File: src/rtl/tmds_decoder_align.sv
// rtl/tmds_decoder_align.sv - TMDS channel symbol aligner and 10b-to-8b decoder
// Optional feature macro: TMDS_DEC_LOSS_CNT_EN (adds lock_loss_cnt_o)
module tmds_decoder_align #(
   parameter int LOCK_CNT = 8,
   parameter int TIMEOUT  = 2048
) (
   input  logic       clk_i,
   input  logic       rst_ni,
   input  logic [9:0] raw_i,
   output logic [7:0] data_o,
   output logic       c0_o,
   output logic       c1_o,
   output logic       de_o,
   output logic       valid_o,
   output logic       locked_o,
   output logic [3:0] offset_o
`ifdef TMDS_DEC_LOSS_CNT_EN
   ,
   output logic [7:0] lock_loss_cnt_o
`endif
);

   localparam int CW = $clog2(LOCK_CNT + 1);
   localparam int TW = $clog2(TIMEOUT + 1);
   localparam logic [CW-1:0] CNT_LOCK = CW'(LOCK_CNT);
   localparam logic [TW-1:0] TMR_MAX  = TW'(TIMEOUT);

   typedef enum logic {SEARCH, LOCKED} state_t;

   state_t        state_q, state_d;
   logic [9:0]    prev_q;
   logic [3:0]    cand_q, cand_d;
   logic [3:0]    off_q, off_d;
   logic [CW-1:0] cnt_q, cnt_d;
   logic [TW-1:0] timer_q, timer_d;
   logic [9:0]    word_q;
   logic          word_vld_q;
   logic [7:0]    data_q, data_d;
   logic          c0_q, c0_d, c1_q, c1_d, de_q, de_d, valid_q;

   logic [19:0]   window;
   logic [9:0]    words [10];
   logic [9:0]    tok_hit;
   logic          any_hit;
   logic [3:0]    first_hit;
   logic [7:0]    dec;

   function automatic logic is_token(input logic [9:0] w);
      return (w == 10'b1101010100) || (w == 10'b0010101011) ||
             (w == 10'b0101010100) || (w == 10'b1010101011);
   endfunction

   // Older word occupies the low half so bit 0 of the window is the earliest bit.
   assign window = {raw_i, prev_q};

   // Slice all ten candidate symbols and flag which ones are control tokens.
   always_comb begin
      for (int k = 0; k < 10; k++) begin
         words[k]   = window[k +: 10];
         tok_hit[k] = is_token(words[k]);
      end
   end

   // Lowest matching offset wins when several alignments look like tokens.
   always_comb begin
      any_hit   = 1'b0;
      first_hit = 4'd0;
      for (int k = 9; k >= 0; k--) begin
         if (tok_hit[k]) begin
            any_hit   = 1'b1;
            first_hit = 4'(k);
         end
      end
   end

   // Alignment FSM: count consecutive hits at one offset, then watch for token loss.
   always_comb begin
      state_d = state_q;
      cand_d  = cand_q;
      off_d   = off_q;
      cnt_d   = cnt_q;
      timer_d = timer_q;
      unique case (state_q)
         SEARCH: begin
            if (!any_hit) begin
               cnt_d = '0;
            end else if (first_hit == cand_q) begin
               cnt_d = cnt_q + CW'(1);
            end else begin
               cand_d = first_hit;
               cnt_d  = CW'(1);
            end
            if (cnt_d == CNT_LOCK) begin
               state_d = LOCKED;
               off_d   = cand_d;
               timer_d = '0;
            end
         end
         LOCKED: begin
            if (tok_hit[off_q]) begin
               timer_d = '0;
            end else begin
               timer_d = timer_q + TW'(1);
               if (timer_d == TMR_MAX) begin
                  state_d = SEARCH;
                  cnt_d   = '0;
               end
            end
         end
         default: state_d = SEARCH;
      endcase
   end

   // Register FSM state, the word history and the aligned symbol for decode.
   always_ff @(posedge clk_i or negedge rst_ni) begin
      if (!rst_ni) begin
         state_q    <= SEARCH;
         prev_q     <= '0;
         cand_q     <= '0;
         off_q      <= '0;
         cnt_q      <= '0;
         timer_q    <= '0;
         word_q     <= '0;
         word_vld_q <= 1'b0;
      end else begin
         state_q    <= state_d;
         prev_q     <= raw_i;
         cand_q     <= cand_d;
         off_q      <= off_d;
         cnt_q      <= cnt_d;
         timer_q    <= timer_d;
         word_q     <= words[off_d];
         word_vld_q <= (state_d == LOCKED);
      end
   end

   // Decode the aligned symbol: control token lookup or transition-minimised data.
   always_comb begin
      data_d = '0;
      c0_d   = 1'b0;
      c1_d   = 1'b0;
      de_d   = 1'b0;
      dec    = word_q[9] ? ~word_q[7:0] : word_q[7:0];
      if (word_vld_q) begin
         unique case (word_q)
            10'b1101010100: {c1_d, c0_d} = 2'b00;
            10'b0010101011: {c1_d, c0_d} = 2'b01;
            10'b0101010100: {c1_d, c0_d} = 2'b10;
            10'b1010101011: {c1_d, c0_d} = 2'b11;
            default: begin
               de_d      = 1'b1;
               data_d[0] = dec[0];
               for (int i = 1; i < 8; i++) begin
                  data_d[i] = word_q[8] ? (dec[i] ^ dec[i-1]) : ~(dec[i] ^ dec[i-1]);
               end
            end
         endcase
      end
   end

   // Output register stage for the decoded symbol.
   always_ff @(posedge clk_i or negedge rst_ni) begin
      if (!rst_ni) begin
         data_q  <= '0;
         c0_q    <= 1'b0;
         c1_q    <= 1'b0;
         de_q    <= 1'b0;
         valid_q <= 1'b0;
      end else begin
         data_q  <= data_d;
         c0_q    <= c0_d;
         c1_q    <= c1_d;
         de_q    <= de_d;
         valid_q <= word_vld_q;
      end
   end

   assign data_o   = data_q;
   assign c0_o     = c0_q;
   assign c1_o     = c1_q;
   assign de_o     = de_q;
   assign valid_o  = valid_q;
   assign locked_o = (state_q == LOCKED);
   assign offset_o = (state_q == LOCKED) ? off_q : cand_q;

`ifdef TMDS_DEC_LOSS_CNT_EN
   logic [7:0] loss_q;

   // Count lock drops caused by token timeout, saturating at 255.
   always_ff @(posedge clk_i or negedge rst_ni) begin
      if (!rst_ni) begin
         loss_q <= '0;
      end else if ((state_q == LOCKED) && (state_d == SEARCH) && (loss_q != 8'hff)) begin
         loss_q <= loss_q + 8'd1;
      end
   end

   assign lock_loss_cnt_o = loss_q;
`endif

endmodule

File: config.mk
export PLATFORM = ihp-sg13g2
export DESIGN_NAME = tmds_decoder_align
export DESIGN_NICKNAME = d
export VERILOG_FILES = /design/src/rtl/tmds_decoder_align.sv
export SDC_FILE = /design/constraint.sdc
export NUM_CORES = 1
export LEC_CHECK = 0
export ABC_AREA = 0
export CORE_MARGIN = 22
export CORE_UTILIZATION = 61
export CTS_BUF_LIST = sg13g2_buf_8
export DETAILED_ROUTE_END_ITERATION = 7
export DONT_BUFFER_PORTS = 1
export GPL_ROUTABILITY_DRIVEN = 1
export GPL_TIMING_DRIVEN = 0
export PLACE_DENSITY = 0.79
export SETUP_SLACK_MARGIN = 0.3
export SLEW_MARGIN = 20
export SYNTH_ARGS = -nofsm -noshare
export SYNTH_HDL_FRONTEND = slang
export SYNTH_SLANG_ARGS = --single-unit
File: constraint.sdc
create_clock -name clk_i -period 6.7 [get_ports clk_i]
set_clock_uncertainty 0.2 [all_clocks]
set_input_delay 0.335 -clock clk_i [delete_from_list [all_inputs] [get_ports clk_i]]
set_output_delay 0.335 -clock clk_i [all_outputs]
set_load 0.01 [all_outputs]
==> results.md, run 1 <==
- Clock root cell: buf_8
- WHS: 0.0125 ns
- Post-route minimum period: 3.49 ns
- Post-CTS Resized: 0
- Clk buf depth: 2
- # DRC: 0
- CP Capture Type: flop
- Setup violators final: 0
- First-pass GRT wire length: 22.8 mm
- Final Cycle Share: 52.1%
- Synth top area share: 38.5%
- CTS tree: done
- Slew at the pin closest to its max-slew limit: 0.296 ns
- Worst skew pair latency: 0.22 ns
- Reg2reg path depth: 20
- Mean Syn Cell Area: 15.9 um2
- Post-synth top flop: dfrbpq_1
- Hold WC Path Type: primary input to asynchronous set/reset pin
- Total grt overflow: 0
- Power Total: 0.854 mW
- Core area: 11500 um2
- Max VDD drop: 1.26 mV
- Final hold vios: 0
- Layout Nets: 523
- Arrival time of the worst setup path: 3.39 ns
- GP Congestion: 0.499
- # H-tree levels: 4
- Initial antenna violation count: 0
- Synth cell types: 35
- DP Wirelength: 10.4 mm
- Gr usage total: 8.42%
- Initial Utilization: 63.1%
- Area contributors post-synth: dfrbpq_1, mux2_1, mux4_1, o21ai_1, nand2_1
- CP Class: flop to flop
- Clk sinks: 57
- Antenna diode count: 0
- Hold buffer count at CTS: 10
- Wire per inst: 27.8 um
- Failing checks: max-fanout violations
- Overall via count from detail_route: 3641
- Pwr/cell area: 106 nW/um2
- Leakage: 272 nW
- Total CTS buffers: 17
- Max Cap Violations: 0
- RSZ-0062 raised after global routing: no
- Type of origin of the critical path: flop
- Drt pass-1 iters: 5
- Synth Instances: 455
- Status: complete, but fails checks
- Max-fanout violation count: 1
- Seq cells post-synth: 57
- Reg2Reg Launch Point: prev_q[7]$_DFF_PN0_
- Final Slew Violations: 0
- Setup TNS: 0 ns
- Ports: 29
- Routed Antenna Nets: 0
- Maximum clock frequency: 287 MHz
- Largest net degree at the start of global routing: 58
- Share of layout cells above drive strength 1: 9.69%
- Syn. warnings: 1
- Reg clk slew, reported paths: 0.03 ns
- Via density per instance: 7.06
- 1st-iter DRT viols: 322
- FP Rows: 28
- Crit path max fanout: 8
- Library cell with the largest summed area after synthesis: dfrbpq_1
- Die height: 153 um
- Post-CTS Setup Repair Bufs: 0
- R2R Setup Slk: 3.21 ns
- Syn Nets: 467
- Vias in the first global route: 3474
- Tap Cells: 0
- CP required: 6.60 ns
- PortBufs: 0
- Post-Synthesis Cell Area: 7250 um2
- Die X: 153 um
- Area growth, synth to finish: 11.1%
- Sequential fraction of the synthesis area: 38.5%
- Routed WL: 14.4 mm
- Die footprint: 23400 um2
- RR Endpoint: word_q[5]$_DFF_PN0_
- Final Util: 70.2%
- Worst slew margin: 88.2%
## critical path, cell delays in order (launching register included)
cell and delay [ns]:
dfrbpq_1 0.22, buf_4 0.13, buf_1 0.16, nor2b_1 0.19, and3_1 0.16, a22oi_1 0.16, nor2b_1 0.12, a221oi_1 0.18
nand4_1 0.26, nor2_1 0.10, buf_2 0.09, buf_1 0.17, mux2_1 0.23, buf_8 0.11, inv_4 0.02, buf_1 0.21
nor2_1 0.09, buf_4 0.09, buf_1 0.14, and2_1 0.12, or4_1 0.20
## stage by stage
| stage | cell area, um2 | std cells | worst slack [ns] |
|---|---|---|---|
| 2_1_floorplan | 7250 | 455 | 4.18 |
| 3_3_place_gp | 7250 | 455 | 3.94 |
| 3_5_place_dp | 7440 | 481 | 3.18 |
| 4_1_cts | 8040 | 515 | 3.28 |
| 5_1_grt | 8060 | 516 | 3.03 |
| 6_report | 8060 | 516 | 3.21 |
## Yosys cell counts, drive strengths merged, types with 15 or more instances
master,number
a21oi,15
a22oi,22
and2,19
buf,37
dfrbpq,57
inv,22
mux2,32
nand2,40
nand2b,15
nand3,19
nor2,37
nor3,15
o21ai,39
## sequential cells by signal, summed over array words and instances, names as in the netlist
signal      cells
timer_q        12
prev_q         10
word_q         10
data_o          8
cand_q          4
cnt_q           4
off_q           4
c0_o            1
c1_o            1
de_o            1
valid_o         1
word_vld_q      1
## routing by layer
metal	track usage, %	up-vias	wire length [um]
Metal1	-	1771	-
Metal2	21.8	1679	7070
Metal3	12.1	186	5990
Metal4	1.17	5	1250
Metal5	0	-	50
## kinds of logic after synthesis
logic type,share of synthesized area (%)
and+or+nand+nor,25.1
DFF,38.5
buffers and inverters,8.13
AOI/OAI and AO/OA,11.8
muxes,13.3
xor gates and xnor gates,3.20
## where the power goes
part	switching [mW]	internal [mW]	total, mW
sequential	0.00879	0.471	0.479
combinational	0.0446	0.0401	0.0848
clock	0.103	0.187	0.290
## how the worst max path moves through the flow
| stage | start | endpoint | depth (start not counted) |
|---|---|---|---|
| 2_1_floorplan | raw_i[4] | word_q[5]$_DFF_PN0_ | 16 |
| 3_3_place_gp | raw_i[4] | word_q[9]$_DFF_PN0_ | 15 |
| 3_5_place_dp | raw_i[4] | word_q[5]$_DFF_PN0_ | 20 |
| 4_1_cts | prev_q[7]$_DFF_PN0_ | word_q[5]$_DFF_PN0_ | 20 |
| 5_1_grt | prev_q[7]$_DFF_PN0_ | word_q[5]$_DFF_PN0_ | 20 |
| 6_report | prev_q[7]$_DFF_PN0_ | word_q[5]$_DFF_PN0_ | 20 |
## layout make-up
class,instances,area (um2)
sequential,57,2790
buffer,37,464
inverter,22,125
clock inverter,7,38.1
fill,526,3420
timing repair buffer,37,368
clock buffer,17,401
multi-input combinational,339,3870
## cell usage in the layout, fill, tap and decap left out, types with 6 or more instances in the layout
master,Yosys,final
a21oi_1,14,14
a22oi_1,22,22
and2_1,19,19
buf_1,15,41
buf_4,10,10
buf_8,7,24
dfrbpq_1,57,57
dlygate4sd3_1,0,11
inv_1,21,28
mux2_1,32,32
mux4_1,10,10
nand2_1,39,39
nand2b_1,14,14
nand3_1,19,19
nand3b_1,7,7
nor2_1,37,37
nor2b_1,14,14
nor3_1,14,14
nor4_2,6,6
o21ai_1,39,39
xnor2_1,14,14
(Power assumes the default switching activity.)
==> inputs of run 2 (changes only) <==
Settings changed: ABC_AREA 0 to 1.
Clock period 6.7 ns to 3.3 ns, I/O delays scaled along.
==> results.md, run 2 <==
- Hold buffer count at CTS: 11 (+1)
- Tap Cells: 0 (unchanged)
- Post-DP Area: 7200 um2 (-3.2%)
- PortBufs: 0 (unchanged)
- Largest net degree at the start of global routing: 58 (unchanged)
- CP peak stage delay: 0.21 ns (-0.05 ns)
- R2R Setup Slk: 0.55 ns (-2.66 ns)
- Final hold vios: 0 (unchanged)
- Routed WL: 13.6 mm (-5.2%)
- Dpl ws: 0.617 ns (-2.56 ns)
- Initial Utilization: 62.5% (-0.63 points)
- Routed Antenna Nets: 0 (unchanged)
- Setup violators final: 0 (unchanged)
- Wire per inst: 22.1 um (-20%)
- Area contributors post-synth: dfrbpq_1, nand3_1, nand2_1, nor2_1, nand2_2
- HP Start: raw_i[1]
- Core area: 11400 um2 (-0.88%)
- Total CTS buffers: 17 (unchanged)
- Synth cell types: 28 (-20%)
- Power Total: 1.65 mW (+93%)
- Die height: 152 um (-0.67%)
- Failing checks: max-fanout violations
- WHS Endpoint: word_q[3]$_DFF_PN0_
- Metal3 WL: 5.64 mm (-5.8%)
- Post-CTS Resized: 0 (unchanged)
- Clk buf depth: 2 (unchanged)
- Commonest non-fill, non-tap cell in the layout: nand3_1
- DR top layer: Metal5
- Synth Instances: 558 (+23%)
- Total grt overflow: 0 (unchanged)
- Mean Syn Cell Area: 12.7 um2 (-20%)
- Worst path most repeated cell: nand2_1
- Reg2Reg Launch Point: prev_q[8]$_DFF_PN0_
- Hold WC Path Type: primary input to flop
- Metal2 wire length: 7.10 mm (+0.41%)
- Pwr/cell area: 209 nW/um2 (+97%)
- Gr usage total: 8.04% (-0.38 points)
- Final Slew Violations: 0 (unchanged)
- FP Rows: 28 (unchanged)
- Most flop-heavy register: timer_q
- Fillers: 575 (+9.3%)
- Vias in the first global route: 3622 (+4.3%)
- Library cell with the largest summed area after synthesis: dfrbpq_1
- Die X: 152 um (-0.67%)
- RR Endpoint: word_q[1]$_DFF_PN0_
- Final Util: 69.4% (-0.82 points)
- First-pass GRT wire length: 21.4 mm (-6.1%)
- Antenna diode count: 0 (unchanged)
- Worst skew pair latency: 0.22 ns (about the same)
- Family with the most delay on the worst path: simple AND/OR/NAND/NOR gates
- Ports: 29 (unchanged)
- Slew at the pin closest to its max-slew limit: 0.283 ns (-0.0127 ns)
- Synth top area share: 39.3% (+0.73 points)
- Type of origin of the critical path: flop
- Initial antenna violation count: 0 (unchanged)
- Clock root cell: buf_8
- Clk sinks: 57 (unchanged)
- Crit-path slowest cell: buf_1
- Commonest non-fill, non-tap cells in the layout: nand3_1, nand2_1, inv_1
- CP bufs+invs: 5 (-4)
- Share of layout cells above drive strength 1: 14.3% (+4.6 points)
- Final Cycle Share: 83.3% (+31 points)
- Final worst setup slack: 0.550 ns (-2.66 ns)
- Area growth, synth to finish: 10.9%
- Worst slew margin: 88.7% (+0.51 points)
- Syn. warnings: 1 (unchanged)
- Status: complete, but fails checks
- Setup TNS: 0 ns (unchanged)
- 1st-iter DRT viols: 244 (-24%)
- Max-fanout violation count: 1 (unchanged)
- # DRC: 0 (unchanged)
- Layout Nets: 622 (+19%)
- WHS: 0.0336 ns (+0.0212 ns)
- Critical path cell sequence: buf_8, buf_1, nand2_1, nor2_2, nand3_1, nand2_1, nor2_2, nand2_1, nor3_2, nor2_2, nand4_1, buf_4, nand2_2, nand2_2, buf_8, buf_1, nand2_1, nand3_1, nand3_1, nand3_1, nand2_1
- Largest regs: timer_q (12), prev_q (10), word_q (10)
- Fin area: 7890 um2 (-2.0%)
- DR WL Metal4: 864 um (-31%)
- Placed insts: 570 (+19%)
- CP Class: flop to flop
- Most common cell in the netlist: nand3_1
- Non-filler cells, final: 615 (+19%)
- Post-route minimum period: 2.75 ns (-0.739 ns)
- Hold-critical path depth: 5
- Max reg flops: 12 (unchanged)
- CTS tree: done
- Reg clk slew, reported paths: 0.03 ns (about the same)
- RSZ-0062 raised after global routing: no
- Seq cells post-synth: 57 (unchanged)
- Drt pass-1 iters: 4 (-1)
- Via density per instance: 6.21 (-12%)
- Commonest cells post-synth: nand3_1, nand2_1, dfrbpq_1
- Overall via count from detail_route: 3818 (+4.9%)
- Post-CTS Setup Repair Bufs: 0 (unchanged)
- CP required: 3.21 ns (-3.39 ns)
- CP Capture Type: flop
- Syn Nets: 570 (+22%)
- Crit path max fanout: 8 (unchanged)
- DP Wirelength: 9.79 mm (-6.3%)
- GP Congestion: 0.498 (-0.38%)
- Maximum clock frequency: 364 MHz (+27%)
- Sequential fraction of the synthesis area: 39.3% (+0.73 points)
- Max VDD drop: 3.33 mV (+160%)
- Post-Synthesis Cell Area: 7110 um2 (-1.9%)
- Die footprint: 23100 um2 (-1.3%)
- Arrival time of the worst setup path: 2.66 ns (-0.73 ns)
- Post-synth top flop: dfrbpq_1
- # H-tree levels: 4 (unchanged)
- Reg2reg path depth: 21 (+5.0%)
- Leakage: 264 nW (-3.1%)
- Max Cap Violations: 0 (unchanged)
-- run 2: cell count changes after synthesis, moves of 19 or more --
cell | before | now
a22oi_1 | 22 | 2
and2_1 | 19 | 0
inv_1 | 21 | 52
mux2_1 | 32 | 0
nand2_1 | 39 | 109
nand2_2 | 1 | 27
nand3_1 | 19 | 118
nor2_1 | 37 | 56
-- run 2: final cells by class --
cell class | count | area, um2 | area share, %
multi-input cells | 412 | 3610 | 45.7
inverters | 68 | 443 | 5.61
repair buffers | 33 | 339 | 4.30
plain buffers | 21 | 272 | 3.45
clock inverters | 7 | 38.1 | 0.483
flip-flops and latches | 57 | 2790 | 35.4
clock buffers | 17 | 401 | 5.08
-- run 2: report_power, final --
part / switching, mW / internal [mW]
combinational: 0.0649 / 0.0421
sequential: 0.00884 / 0.946
clock: 0.206 / 0.380
total: 0.280 / 1.37
-- run 2: worst max-delay path by stage --
stage,cells past startpoint,from,slack [ns],to
2_1_floorplan,20,prev_q[8]$_DFF_PN0_,1.33,word_q[2]$_DFF_PN0_
3_3_place_gp,19,prev_q[6]$_DFF_PN0_,0.97,word_q[1]$_DFF_PN0_
3_5_place_dp,21,prev_q[8]$_DFF_PN0_,0.62,word_q[1]$_DFF_PN0_
4_1_cts,21,prev_q[8]$_DFF_PN0_,0.60,word_q[1]$_DFF_PN0_
5_1_grt,20,prev_q[8]$_DFF_PN0_,0.37,word_q[7]$_DFF_PN0_
6_report,21,prev_q[8]$_DFF_PN0_,0.55,word_q[1]$_DFF_PN0_
-- run 2: cells by family (layout without fill, tap and decap cells) --
family | Yosys count | in the layout | synth area share, %
compound gates | 46 | 46 | 6.04
xor+xnor | 11 | 11 | 2.24
buf+inv | 89 | 146 | 10.0
flops | 57 | 57 | 39.3
simple gates | 355 | 355 | 42.4
-- run 2: worst min-delay path, stage by stage --
cell      delay [ns]
inv_8           0.03
nand2_2         0.05
nand3_1         0.05
nand2b_1        0.08
nand2_1         0.04
-- run 2: metal layers --
metal   track usage (%)  up-vias
Metal4            0.749        2
Metal2             21.2     1703
Metal1                -     1963
Metal5                0        -
Metal3             11.5      150
==> inputs of run 3 (changes only) <==
Settings changed: CORE_UTILIZATION 61 to 59, PLACE_DENSITY 0.79 to 0.8.
Clock period 3.3 ns to 2.4 ns, I/O delays scaled along.
==> results.md, run 3 (synthesis gave the netlist of run 2 again) <==
- Setup violators final: 7 (+7)
- Wire per inst: 22.5 um (+1.7%)
- Clk buf depth: 2 (unchanged)
- Type of origin of the critical path: flop
- Routed Antenna Nets: 0 (unchanged)
- Ports: 29 (unchanged)
- Share of layout cells above drive strength 1: 22.3% (+8.0 points)
- Worst slew margin: 90.2% (+1.5 points)
- Clock network fraction of total power: 35.0% (-0.6 points)
- Via density per instance: 6.25 (+0.61%)
- Vias in the first global route: 3984 (+10%)
- Leakage: 246 nW (-6.6%)
- Max VDD drop: 2.69 mV (-19%)
- Placed insts: 570 (unchanged)
- Die X: 154 um (+1.2%)
- Final worst setup slack: -0.0287 ns (-0.579 ns)
- Non-filler cells, final: 687 (+12%)
- CP bufs+invs: 6 (+1)
- CP peak stage delay: 0.19 ns (-0.02 ns)
- Initial Utilization: 61.4% (-1.1 points)
- Combinational power share: 7.9% (+1.4 points)
- Pwr/cell area: 259 nW/um2 (+24%)
- Int Power: 1.90 mW (+39%)
- # DRC: 0 (unchanged)
- Most flop-heavy register: timer_q
- Crit path max fanout: 8 (unchanged)
- Clk sinks: 57 (unchanged)
- Core area: 11600 um2 (+1.8%)
- Failing checks: max-fanout violations, negative setup slack
- Final Cycle Share: 101% (+18 points)
- Die footprint: 23700 um2 (+2.4%)
- Die height: 154 um (+1.2%)
- Overall via count from detail_route: 4291 (+12%)
- Post-route minimum period: 2.43 ns (-0.321 ns)
- Area growth, synth to finish: 24.9%
- Reg clk slew, reported paths: 0.03 ns (about the same)
- Antenna diode count: 0 (unchanged)
- Largest net degree at the start of global routing: 58 (unchanged)
- Max-fanout violation count: 1 (unchanged)
- CP Capture Type: flop
- Commonest non-fill, non-tap cells in the layout: nand3_1, nand2_1, buf_1
- Status: complete, but fails checks
- Final hold vios: 0 (unchanged)
- Sw Ratio: 17.2% (+0.19 points)
- Slew at the pin closest to its max-slew limit: 0.245 ns (-0.0379 ns)
- RSZ-0062 raised after global routing: yes
- Gr usage total: 8.63% (+0.59 points)
- Fin area: 8880 um2 (+13%)
- Commonest non-fill, non-tap cell in the layout: nand3_1
- Max reg flops: 12 (unchanged)
- Worst skew pair latency: 0.22 ns (about the same)
- Sw power: 0.395 mW (+41%)
- Arrival time of the worst setup path: 2.33 ns (-0.33 ns)
- Routed WL: 15.5 mm (+14%)
- CTS tree: done
- # H-tree levels: 4 (unchanged)
- Post-DP Area: 7200 um2 (unchanged)
- GP Congestion: 0.507 (+1.9%)
- Critical path cell sequence: inv_1, nand2_1, nor2_2, nand3_1, nand2_2, nor2_2, buf_1, buf_1, nand3_1, nand2_2, nor2b_2, nand4_1, buf_4, nand2_2, nand2_2, buf_8, buf_16, nand2_2, nand3_1, nand3_1, nand3_1, nand2_1
- Hold WC Path Type: primary input to flop
- Family with the most delay on the worst path: simple AND/OR/NAND/NOR gates
- DP Wirelength: 9.94 mm (+1.6%)
- Largest regs: timer_q (12), prev_q (10), word_q (10)
- Maximum clock frequency: 412 MHz (+13%)
- Max Cap Violations: 0 (unchanged)
- FP Rows: 28 (unchanged)
- First-pass GRT wire length: 23.9 mm (+11%)
- 1st-iter DRT viols: 358 (+47%)
- Final Slew Violations: 0 (unchanged)
- PortBufs: 0 (unchanged)
- Total CTS buffers: 17 (unchanged)
- Tap Cells: 0 (unchanged)
- Fillers: 474 (-18%)
- Clock root cell: buf_8
- Crit-path slowest cell: dfrbpq_1
- Drt pass-1 iters: 5 (+1)
- Initial antenna violation count: 0 (unchanged)
- CP required: 2.31 ns (-0.90 ns)
- Total grt overflow: 0 (unchanged)
- Sequential power share: 57.1% (-0.8 points)
- Layout Nets: 694 (+12%)
- CP Class: flop to flop
[run 3: final cells by class]
type                    count  area [um2]  area share [%]
repair buffers            105        1170            13.2
multi-input cells         412        3730            42.0
clock buffers              17         401            4.51
flip-flops and latches     57        2800            31.5
plain buffers              21         298            3.35
clock inverters             7        38.1           0.429
inverters                  68         450            5.07
[run 3: stage by stage]
step                      utilization, %  hold WS (ns)  TNS, ns  worst slack (ns)  total power, mW
final                               76.7        0.0326   -0.121           -0.0287             2.30
after global routing                76.7        0.0282    -1.20            -0.143             2.37
after CTS                           74.1       0.00900        0             0.161             2.30
after detailed placement            62.2       -0.0476    -2.21            -0.247             1.44
after global placement              61.4       -0.0476        0            0.0937             1.43
after floorplan                        -       -0.0478        0             0.429             1.42
[run 3: tightest hold or removal path: cells and delay by family]
| family | cells | cell delay, ns |
|---|---|---|
| buffers and inverters | 1 | 0.10 |
| and+or+nand+nor | 2 | 0.10 |
| AOI/OAI and AO/OA | 1 | 0.10 |
[run 3: final timing paths]
kind / slack (ns) / endpoint / cells past startpoint / startpoint
max: -0.03 / word_q[7]$_DFF_PN0_ / 22 / prev_q[4]$_DFF_PN0_
min: 0.03 / word_q[8]$_DFF_PN0_ / 4 / raw_i[6]
min reg2reg: 0.06 / valid_o$_DFF_PN0_ / 0 / word_vld_q$_DFF_PN0_
min in group asynchronous: 0.36 / prev_q[7]$_DFF_PN0_ / 2 / rst_ni
max reg2reg: -0.03 / word_q[7]$_DFF_PN0_ / 22 / prev_q[4]$_DFF_PN0_
max in group asynchronous: 0.99 / c0_o$_DFF_PN0_ / 5 / rst_ni
[run 3: per-layer routing]
layer	vias to the layer above	track usage (%)	routed length, um
Metal1	2109	-	-
Metal2	1890	22.7	7540
Metal3	287	12.4	6250
Metal4	5	0.797	1650
Metal5	-	0	31
[run 3: power groups by stage]
stage / Combinational (mW) / Clock [mW] / Sequential [mW]
2_1_floorplan: 0.0954 / 0 / 1.32
3_3_place_gp: 0.113 / 0 / 1.32
3_5_place_dp: 0.116 / 0 / 1.32
4_1_cts: 0.163 / 0.820 / 1.32
5_1_grt: 0.199 / 0.855 / 1.31
6_report: 0.181 / 0.805 / 1.31
[run 3: timing repair]
action / in CTS / in global routing
hold buffers: 17 / 0
gates resized for setup: 49 / 36
setup buffers: 56 / 10
hold endpoints to repair: 75 / 0
pin swaps: 34 / 32
setup endpoints to repair: 21 / 30
